**src/rtl/stopwatch_pkg.sv**
```systemverilog
// Shared stopwatch definitions: FSM state encoding and BCD digit limit.
package stopwatch_pkg;
  typedef enum logic [1:0] {
    IDLE  = 2'd0,
    RUN   = 2'd1,
    PAUSE = 2'd2,
    LAP   = 2'd3
  } sw_state_t;

  localparam logic [3:0] BCD_MAX = 4'd9;
endpackage

```
**src/rtl/decade_cnt.sv**
```systemverilog
// One BCD decade: counts 0..9 when enabled, wraps to 0; synchronous clear wins over enable.
module decade_cnt
  import stopwatch_pkg::*;
(
  input  logic       clk,
  input  logic       reset_n,
  input  logic       en,
  input  logic       clr,
  output logic [3:0] q,
  output logic       co
);
  logic [3:0] r_q;

  always_ff @(posedge clk or negedge reset_n) begin
    if (!reset_n) begin
      r_q <= 4'd0;
    end else if (clr) begin
      r_q <= 4'd0;
    end else if (en) begin
      r_q <= (r_q == BCD_MAX) ? 4'd0 : r_q + 4'd1;
    end
  end

  assign q  = r_q;
  assign co = en && (r_q == BCD_MAX);
endmodule

```
**src/rtl/stopwatch_ctrl.sv**
```systemverilog
// Stopwatch controller: start/pause/lap/clear FSM, tick prescaler and a cascade of BCD decades.
// Display shows the live count, or the snapshot captured on lap entry while in LAP.
module stopwatch_ctrl
  import stopwatch_pkg::*;
#(
  parameter int TICK_DIV = 10,
  parameter int DIGITS   = 4
) (
  input  logic                clk,
  input  logic                reset_n,
  input  logic                start_stop,
  input  logic                lap,
  input  logic                clear,
  output logic [4*DIGITS-1:0] digits,
  output logic                running,
  output logic                lap_active,
  output logic                tick,
  output logic                overflow
);
  localparam int             PW        = (TICK_DIV > 1) ? $clog2(TICK_DIV) : 1;
  localparam logic [PW-1:0]  PRESC_MAX = PW'(TICK_DIV - 1);

  sw_state_t            r_state;
  sw_state_t            w_next;
  logic                 w_clr;
  logic                 w_snap;
  logic                 w_run;
  logic                 w_tick;
  logic [PW-1:0]        r_presc;
  logic [4*DIGITS-1:0]  r_snap;
  logic                 r_ovf;
  logic [4*DIGITS-1:0]  w_live;
  logic [DIGITS-1:0]    w_en;
  logic [DIGITS-1:0]    w_co;

  always_ff @(posedge clk or negedge reset_n) begin
    if (!reset_n) begin
      r_state <= IDLE;
    end else begin
      r_state <= w_next;
    end
  end

  // clear beats start_stop beats lap; clear is only honoured while stopped
  always_comb begin
    w_next = r_state;
    w_clr  = 1'b0;
    w_snap = 1'b0;
    case (r_state)
      IDLE: begin
        if (clear) begin
          w_clr = 1'b1;
        end else if (start_stop) begin
          w_next = RUN;
        end
      end
      RUN: begin
        if (start_stop) begin
          w_next = PAUSE;
        end else if (lap) begin
          w_next = LAP;
          w_snap = 1'b1;
        end
      end
      LAP: begin
        if (start_stop) begin
          w_next = PAUSE;
        end else if (lap) begin
          w_next = RUN;
        end
      end
      PAUSE: begin
        if (clear) begin
          w_next = IDLE;
          w_clr  = 1'b1;
        end else if (start_stop) begin
          w_next = RUN;
        end
      end
      default: w_next = IDLE;
    endcase
  end

  assign w_run  = (r_state == RUN) || (r_state == LAP);
  assign w_tick = w_run && (r_presc == PRESC_MAX);

  // prescaler holds while paused so a resume keeps the partial tick
  always_ff @(posedge clk or negedge reset_n) begin
    if (!reset_n) begin
      r_presc <= '0;
    end else if (w_clr) begin
      r_presc <= '0;
    end else if (w_run) begin
      r_presc <= (r_presc == PRESC_MAX) ? '0 : r_presc + 1'b1;
    end
  end

  genvar g;
  for (g = 0; g < DIGITS; g++) begin : g_dig
    if (g == 0) begin : g_first
      assign w_en[g] = w_tick;
    end else begin : g_rest
      assign w_en[g] = w_co[g-1];
    end
    decade_cnt u_dig (
      .clk     (clk),
      .reset_n (reset_n),
      .en      (w_en[g]),
      .clr     (w_clr),
      .q       (w_live[4*g +: 4]),
      .co      (w_co[g])
    );
  end

  always_ff @(posedge clk or negedge reset_n) begin
    if (!reset_n) begin
      r_snap <= '0;
      r_ovf  <= 1'b0;
    end else begin
      if (w_clr) begin
        r_snap <= '0;
      end else if (w_snap) begin
        r_snap <= w_live;
      end
      if (w_clr) begin
        r_ovf <= 1'b0;
      end else if (w_co[DIGITS-1]) begin
        r_ovf <= 1'b1;
      end
    end
  end

  assign digits     = (r_state == LAP) ? r_snap : w_live;
  assign running    = w_run;
  assign lap_active = (r_state == LAP);
  assign tick       = w_tick;
  assign overflow   = r_ovf;
endmodule

```
**config.mk**
```make
export PLATFORM = asap7
export DESIGN_NAME = stopwatch_ctrl
export DESIGN_NICKNAME = d
export VERILOG_FILES = /design/src/rtl/stopwatch_pkg.sv /design/src/rtl/decade_cnt.sv /design/src/rtl/stopwatch_ctrl.sv
export SDC_FILE = /design/constraint.sdc
export NUM_CORES = 1
export LEC_CHECK = 0
export ABC_AREA = 0
export BUFFER_PORTS_ARGS = -buffer_cell BUFx2_ASAP7_75t_R
export CAP_MARGIN = 30
export CORE_MARGIN = 1
export CORE_UTILIZATION = 45
export CORNER = TC
export DETAILED_ROUTE_END_ITERATION = 8
export PLACE_DENSITY = 0.62
export SYNTH_ARGS = -nofsm -noshare
export SYNTH_HDL_FRONTEND = slang
export SYNTH_SLANG_ARGS = --single-unit
```
**constraint.sdc**
```tcl
# times in ps, capacitances in fF
create_clock -name clk -period 390 [get_ports clk]
set_input_delay 78 -clock clk [delete_from_list [all_inputs] [get_ports clk]]
set_output_delay 78 -clock clk [all_outputs]
set_load 3 [all_outputs]
```
==> results of run 1 <==
## synth_stat cells
cell type and instances:
OA211x2 3, BUFx2 13, OR3x1 23, AND2x2 7, DFFASRHQNx1 39, AND3x1 10, AND5x2 1, OA21x2 25
OR2x2 3, NOR2x1 4, OAI21x1 21, BUFx6f 2, TIEHIx1 1, OR4x1 5, AO21x1 17, NAND3x1 2
OAI22x1 1, OR5x1 4, XNOR2x2 2, AO221x1 1, AND4x1 9, INVx1 20, AO21x2 1, AND4x2 1
INVx2 3, AND3x4 1, NAND2x1 23, AOI21x1 4
## metrics by stage
step	hold WS (ps)	worst slack, ps	instance area, µm²
final	42.9	22.0	39.1
after global routing	39.9	10.3	39.1
after CTS	42.5	22.5	39.1
after detailed placement	60.5	72.8	38.3
after global placement	60.2	77.2	38.3
after floorplan	56.8	82.1	35.8
## cell families (layout without fill, tap and decap cells)
| family | Yosys count | after routing |
|---|---|---|
| other | 1 | 39 |
| flip-flops | 39 | 39 |
| AND/OR/NAND/NOR | 93 | 93 |
| XOR/XNOR | 2 | 2 |
| AO/OA/AOI/OAI | 73 | 73 |
| buffers and inverters | 38 | 57 |
## critical path: stages, from the launching register on
cell and delay (ps):
DFFASRHQNx1 91, OR5x1 73, INVx2 37, BUFx2 34
## routing by layer
layer / wire length (µm) / vias to the layer above / GRT usage, %
M1: - / 932 / -
M2: 270 / 1362 / 17.2
M3: 301 / 124 / 13.7
M4: 49 / 24 / 1.95
M5: 21 / 0 / 2.14
M6: 0 / 0 / 0
M7: 0 / - / 0
## area by class of cell
class	count	area share [%]
tap	62	4.63
sequential	39	37.8
clock buffer	7	1.90
timing repair buffer	27	5.15
tie	39	4.37
multi-input combinational	168	43.4
inverter	23	2.69
## how the worst max path moves through the flow
stage               slack, ps  cells past startpoint         end
floorplan                  82                      5  digits[10]
global placement           77                      5    overflow
detailed placement         73                      5    overflow
CTS                        22                      3        tick
global route               10                      4        tick
finish                     22                      3        tick
## cells in the final DEF (no fill, tap or decap)
cell         netlist  final
AO21x2             1      1
OA211x2            3      3
BUFx8              0      1
OR4x1              5      5
BUFx10             0      1
OAI21x1           21     21
AND3x4             1      1
OR5x1              4      4
INVx1             20     20
AND2x2             7      7
AO21x1            17     17
AND3x1            10     10
AOI21x1            4      4
AND5x2             1      1
TIEHIx1            1     39
DFFASRHQNx1       39     39
AO221x1            1      1
BUFx3              0      3
BUFx2             13     29
INVx2              3      3
OR3x1             23     23
AND4x1             9      9
OA21x2            25     25
NOR2x1             4      4
NAND3x1            2      2
NAND2x1           23     23
XNOR2x2            2      2
AND4x2             1      1
OR2x2              3      3
OAI22x1            1      1
## sequential cells by signal, indices dropped and copies added (netlist names)
| signal | flops |
|---|---|
| r_snap | 16 |
| overflow | 1 |
| r_presc | 4 |
| r_state | 2 |
| g_dig.u_dig.q | 16 |
## power groups by stage
stage	combinational [mW]	clock (mW)	sequential, mW
after detailed placement	0.0504	0	0.0797
after CTS	0.0506	0.0713	0.0772
after floorplan	0.0428	0	0.0774
final	0.0504	0.0707	0.0773
after global placement	0.0504	0	0.0795
after global routing	0.0531	0.0744	0.0775
==> flow_summary.yaml, run 1 <==
synthesis:
  syn_inst: 246
  netlist_top_cells_area: "DFFASRHQNx1, OA21x2, OAI21x1, NAND2x1, OR3x1"
  synth_top_area_cell: "DFFASRHQNx1"
  syn_area_per_cell_um2: 0.139
  yosys_register_bits: 39
  synth_xor_area_share_pct: 0.941
  ys_warn_count: 1
  synth_comb_area_leader: "simple AND/OR/NAND/NOR gates"
  synth_top_area_share_pct: 43.4
  ys_types: 28
  synthAdderAreaFrac_pct: 0
  synth-compound-area-share_pct: 22.6
  yosys.area_share.simple_pct: 26.3
  synth-seq-area-share_pct: 43.4
  syn_area_um2: 34.1
place:
  dp_cells: 358
  numPortBuffers: 24
  gp_congestion: 0.516
  hpwl_um: 448
sta:
  fin_crit_ps: 368
  setup_viol: 0
  finClkSkew_ps: 4.83
  rsz0062_at_grt: "false"
  hold_viol: 0
  relSlewSlack_pct: 39.3
  fmax_mhz: 2720
  fin_setup_tns_ps: 0
  maxSlewViolCount: 0
  worst_pin_slew_ps: 194
  period_share_pct: 94.3
finish:
  fin_cells: 365
  syn_to_final_growth_pct: 14.6
  nNetsFinal: 308
  fillCellCount: 405
  antenna_cells: 0
  regArea_um2: 14.8
  multi_input_comb_area_um2: 17.0
  drive_above_1_share_pct: 26.7
  utilization_pct: 54.0
cts:
  cts_tree: "built"
  cts_buffer_depth: 2
  post-cts-setup-buffer-count: 0
  ctsHtreeMaxLevel: 2
  clkLatencyLatePin_ps: 53
  cts_buffers: 5
  cts_root_buffer: "BUFx2"
  ctsResizeCount: 0
  clock_sinks: 39
  holdBufCountCts: 0
  clkTransAtPathRegs_ps: 35
global_routing:
  grt_pass1_vias: 2220
  grt_start_max_net_pins: 40
  grt_overflow_total: 0
  grt.total_usage_pct: 7.15
  grt_pass1_wl_mm: 1.05
setup_path:
  path_max_fanout: 11
  start_kind: "flip-flop"
  path_class: "flip-flop to output pin"
  arrival_ps: 290
  endpoint_kind: "output pin"
  crit_start: "r_presc[0]"
  reg2reg_depth: 5
  crit_required_ps: 312
  worst-r2r-setup-slack_ps: 63
  r2r-end: "overflow"
  r2r_start: "r_presc[0]"
pwr:
  p_int_uw: 123
  powerDensity_nw_per_um2: 5080
  comb_power_share_pct: 25.4
  switchingPower_uw: 75.5
  clock_power_share_pct: 35.6
  p_leak_nw: 29.4
  ir_drop_v: 0.00156
  finalPower_uw: 198
  switching_share_pct: 38.1
  power_frac_seq_pct: 39.0
flow_run:
  maxCapViolations: 0
routing:
  ant_nets: 0
  drt_iter0_markers: 33
  drc: 0
  avgRoutedWirePerCell_um: 1.76
  drt-pass1-iter-count: 2
  wl_um: 643
  vias_per_cell: 6.69
  via_count: 2442
floorplan:
  dieWidth_um: 10.7
  rows: 31
  start_util_pct: 47.1
  fp.dieH_um: 10.7
  ios: 25
  core_area_um2: 72.3
  dieArea_um2: 115
hold_path:
  hold_path.class: "input pin to flip-flop"
  hold_end: "r_state[1]"
  min_from: "start_stop"
  hold_path_depth: 3
outcome:
  outcome: "complete, no violations"
Note: power is estimated with default switching activity, not from simulation.
==> inputs of run 2 (changes only) <==
--- a/config.mk
+++ b/config.mk
@@ -8,6 +8,7 @@
 export ABC_AREA = 0
 export BUFFER_PORTS_ARGS = -buffer_cell BUFx2_ASAP7_75t_R
 export CAP_MARGIN = 30
+export CORE_ASPECT_RATIO = 0.5
 export CORE_MARGIN = 1
 export CORE_UTILIZATION = 45
 export CORNER = TC
==> run 2 against run 1 <==
Against the previous run:
- setup slack worse by 10 ps
- power up 3.9%
- worst hold slack worse by 0.83 ps
- highest routed layer unchanged
- critical endpoint is now digits[7]
- clock skew down 0.30 ps
- clock power up 11%
- largest cell class unchanged
- via count down 0.41%
- critical path type unchanged
- routed wire length up 3.0%
- first-iteration DRC count down 52%
- final cell count down 4.9%
==> flow_summary.yaml, run 2 (synthesis results as in run 1) <==
setup_path:
  endpoint_kind: "output pin"
  cp_cell_sequence: "BUFx3 > NOR2x1 > BUFx4 > NAND2x1 > OA21x2 > BUFx2"
  cpPeakStageDelay_ps: 61
  path_max_fanout: 33
  critical_path.top_delay_family: "buffers and inverters"
  arrival_ps: 300
  crit_buf_inv: 3
  start_kind: "flip-flop"
  path_class: "flip-flop to output pin"
  crit_slowest_cell: "DFFASRHQNx1"
  crit_required_ps: 312
routing:
  m4WireLength_um: 52
  via_count: 2432
  drc: 0
  ant_nets: 0
  wl_m2_um: 288
  wl_m3_um: 302
  drt_iter0_markers: 16
  vias_per_cell: 7.01
  drt-pass1-iter-count: 3
  wl_um: 662
  avgRoutedWirePerCell_um: 1.91
global_routing:
  use_m2_pct: 17.2
  m4_usage_pct: 2.87
  grt_pass1_wl_mm: 1.06
  grt_pass1_vias: 2246
  grt_overflow_total: 0
  m3_usage_pct: 13.3
  grt.total_usage_pct: 7.23
  grt_busiest_layer: "M2"
  grt_start_max_net_pins: 40
sta:
  relSlewSlack_pct: 39.1
  finClkSkew_ps: 4.53
  fin_crit_ps: 378
  worst_pin_slew_ps: 195
  fmax_mhz: 2640
  maxSlewViolCount: 0
  period_share_pct: 97.0
  setup_viol: 0
  rsz0062_at_grt: "false"
  hold_viol: 0
  fin_setup_tns_ps: 0
floorplan:
  fp.dieH_um: 8.15
  rows: 22
  core_area_um2: 72.8
  dieWidth_um: 14.3
  start_util_pct: 46.8
  dieArea_um2: 117
  ios: 25
cts:
  clkLatencyLatePin_ps: 58
  cts_buffer_depth: 2
  ctsHtreeMaxLevel: 2
  holdBufCountCts: 0
  cts_buffers: 5
  clock_sinks: 39
  cts_root_buffer: "BUFx4"
  clkTransAtPathRegs_ps: 23
  post-cts-setup-buffer-count: 0
  cts_tree: "built"
  ctsResizeCount: 0
pwr:
  p_int_uw: 128
  power_frac_seq_pct: 37.5
  powerDensity_nw_per_um2: 5340
  switching_share_pct: 37.8
  switchingPower_uw: 77.8
  p_leak_nw: 29.5
  ir_drop_v: 0.00213
  comb_power_share_pct: 24.3
  finalPower_uw: 206
  clock_power_share_pct: 38.2
finish:
  antenna_cells: 0
  utilization_pct: 53.0
  final_area_um2: 38.6
  final_cell_mix: "DFFASRHQNx1, TIEHIx1, OA21x2, BUFx2"
  drive_above_1_share_pct: 26.7
  nNetsFinal: 307
  syn_to_final_growth_pct: 13.3
place:
  hpwl_um: 462
  placed_area_um2: 37.7
  gp_congestion: 0.512
  numPortBuffers: 24
hold_path:
  hold_path.class: "input pin to flip-flop"
outcome:
  outcome: "complete, no violations"
flow_run:
  maxCapViolations: 0
-- run 2: power groups by stage --
stage               Sequential (mW)  Combinational (mW)  Clock, mW
detailed placement           0.0796              0.0503          0
floorplan                    0.0774              0.0428          0
global placement             0.0794              0.0500          0
finish                       0.0773              0.0500     0.0787
CTS                          0.0774              0.0503     0.0798
global route                 0.0777              0.0527     0.0836
-- run 2: worst paths after layout --
check,start,endpoint,slack [ps],cells after the start
setup / recovery,r_state[0],digits[7],12,6
hold / removal,start_stop,r_state[1],42,3
setup reg to reg,r_presc[1],overflow,65,6
hold reg to reg,g_dig[3].u_dig.q[0],r_snap[12],58,1
max in group asynchronous,reset_n,r_snap[1],301,1
min in group asynchronous,reset_n,r_snap[11],47,1
-- run 2: cell type report --
type	instances	area, µm²
Fill cell	395	34.2
Sequential cell	39	14.8
Inverter	23	1.05
Tap cell	44	1.28
Multi-Input combinational cell	168	17.0
Timing Repair Buffer	26	1.94
Clock inverter	1	0.0875
Clock buffer	7	0.787
Tie cell	39	1.71
-- run 2: worst register-to-register path: cells and delay by family (launching register included) --
| kind | cells | stage delay, ps |
|---|---|---|
| simple gates | 3 | 153 |
| buf+inv | 2 | 56 |
| flops | 1 | 77 |
| compound gates | 1 | 22 |
-- run 2: per-layer routing --
metal / share of wire [%] / vias up
M2: 44 / 1359
M3: 46 / 120
M6: 0 / 0
M1: - / 931
M5: 2.7 / 0
M7: 0 / -
M4: 7.9 / 22
-- run 2: through the flow --
| step | hold slack (ps) | setup WS [ps] | instances |
|---|---|---|---|
| 6_report | 42.1 | 11.6 | 347 |
| 3_5_place_dp | 61.7 | 70.4 | 339 |
| 2_1_floorplan | 56.8 | 82.1 | 284 |
| 4_1_cts | 41.1 | 11.3 | 347 |
| 5_1_grt | 41.0 | 0.717 | 347 |
| 3_3_place_gp | 60.0 | 76.4 | 339 |
==> inputs of run 3 (changes only) <==
--- a/config.mk
+++ b/config.mk
@@ -13,7 +13,7 @@
 export CORE_UTILIZATION = 45
 export CORNER = TC
 export DETAILED_ROUTE_END_ITERATION = 8
-export PLACE_DENSITY = 0.62
+export PLACE_DENSITY = 0.65
 export SYNTH_ARGS = -nofsm -noshare
 export SYNTH_HDL_FRONTEND = slang
 export SYNTH_SLANG_ARGS = --single-unit
==> run 3 against run 2 <==
Against the previous run:
- clock-buffer cell count unchanged
- sequential share of layout area about the same
- combinational power up 1%
- setup slack worse by 2.8 ps
==> flow_summary.yaml, run 3 (synthesis results as in run 1) <==
outcome:
  outcome: "complete, no violations"
sta:
  setup_viol: 0
  rsz0062_at_grt: "false"
  maxSlewViolCount: 0
  hold_viol: 0
  setup_slack_ps: 8.72
  fmax_mhz: 2620
  relSlewSlack_pct: 38.0
  fin_crit_ps: 381
  finClkSkew_ps: 3.41
  period_share_pct: 97.8
  fin_setup_tns_ps: 0
  worst_pin_slew_ps: 198
finish:
  final_cell_mix: "DFFASRHQNx1, TIEHIx1, OA21x2, BUFx2"
  antenna_cells: 0
  drive_above_1_share_pct: 26.7
  syn_to_final_growth_pct: 13.3
  nNetsFinal: 307
global_routing:
  grt_start_max_net_pins: 40
  grt_pass1_wl_mm: 1.08
  grt_pass1_vias: 2250
  grt_overflow_total: 0
  grt.total_usage_pct: 7.27
routing:
  avgRoutedWirePerCell_um: 1.92
  wl_um: 667
  drc: 0
  wl_m3_um: 305
  via_count: 2495
  wl_m2_um: 285
  ant_nets: 0
  drt-pass1-iter-count: 2
  m4WireLength_um: 58
  vias_per_cell: 7.19
  drt_iter0_markers: 60
hold_path:
  hold_path_depth: 3
  hold_path.class: "input pin to flip-flop"
  hold_end: "r_state[1]"
  min_from: "start_stop"
floorplan:
  ios: 25
  dieWidth_um: 14.3
  dieArea_um2: 117
  core_area_um2: 72.8
  fp.dieH_um: 8.15
  start_util_pct: 46.8
  rows: 22
setup_path:
  crit_slowest_cell: "DFFASRHQNx1"
  r2r_start: "r_presc[1]"
  endpoint_kind: "output pin"
  arrival_ps: 303
  reg2reg_depth: 6
  cpPeakStageDelay_ps: 61
  start_kind: "flip-flop"
  path_max_fanout: 33
  r2r-end: "overflow"
  worst-r2r-setup-slack_ps: 60
  crit_required_ps: 312
  crit_start: "r_state[0]"
  cp_cell_sequence: "BUFx3 > NOR2x1 > BUFx4f > NAND2x1 > OA21x2 > BUFx2"
  path_class: "flip-flop to output pin"
  critical_path.top_delay_family: "buffers and inverters"
  crit_buf_inv: 3
cts:
  post-cts-setup-buffer-count: 0
  clock_sinks: 39
  ctsHtreeMaxLevel: 2
  ctsResizeCount: 0
  cts_buffers: 5
  clkLatencyLatePin_ps: 57
  cts_buffer_depth: 2
  cts_root_buffer: "BUFx4"
  cts_tree: "built"
  holdBufCountCts: 0
  clkTransAtPathRegs_ps: 22
pwr:
  p_leak_nw: 29.5
  powerDensity_nw_per_um2: 5320
  ir_drop_v: 0.00201
  finalPower_uw: 206
place:
  gp_congestion: 0.534
  numPortBuffers: 24
  hpwl_um: 462
  place_ws_ps: 67.7
flow_run:
  maxCapViolations: 0
## run 3: cell count changes in the layout (fill, tap and decap cells not counted)
| cell | before | now |
|---|---|---|
| BUFx4 | 6 | 5 |
| BUFx4f | 0 | 1 |
## run 3: per-stage QoR
stage / instances / utilization, % / instance area [µm²] / hold slack [ps]
after floorplan: 284 / - / 35.8 / 56.8
after global placement: 339 / 51.8 / 37.7 / 59.7
after detailed placement: 339 / 51.8 / 37.7 / 60.0
after CTS: 347 / 53.0 / 38.6 / 42.0
after global routing: 347 / 53.0 / 38.6 / 40.6
final: 347 / 53.0 / 38.6 / 43.2
## run 3: cell type report
type | count | area (µm²)
clock buffer | 7 | 0.787
clock inverter | 1 | 0.0875
fill | 403 | 34.2
inverter | 23 | 1.05
multi-input combinational | 168 | 17.0
sequential | 39 | 14.8
tap | 44 | 1.28
tie | 39 | 1.71
timing repair buffer | 26 | 1.95
## run 3: report_power, final
group          internal [mW]  switching [mW]  total (mW)
registers             0.0718         0.00570      0.0775
clock network         0.0376          0.0399      0.0775
logic                 0.0188          0.0317      0.0505
## run 3: worst max-delay path by stage
stage                     slack (ps)         end  depth (start not counted)
final                              9  digits[11]                          6
after detailed placement          68    overflow                          5
after global placement            77    overflow                          5
after CTS                         10   digits[5]                          6
after global routing               5        tick                          4
after floorplan                   82  digits[10]                          5
## run 3: tightest hold or removal path, stage by stage
cell,delay [ps]
BUFx2,19
AOI21x1,10
OAI22x1,9
## run 3: layer usage
layer / part of all wire, % / GRT usage [%] / vias to the layer above
M7: 0 / 0 / -
M6: 0 / 0 / 0
M5: 2.4 / 2.09 / 0
M4: 8.7 / 2.50 / 23
M3: 46 / 13.6 / 132
M2: 43 / 17.5 / 1409
M1: - / - / 931
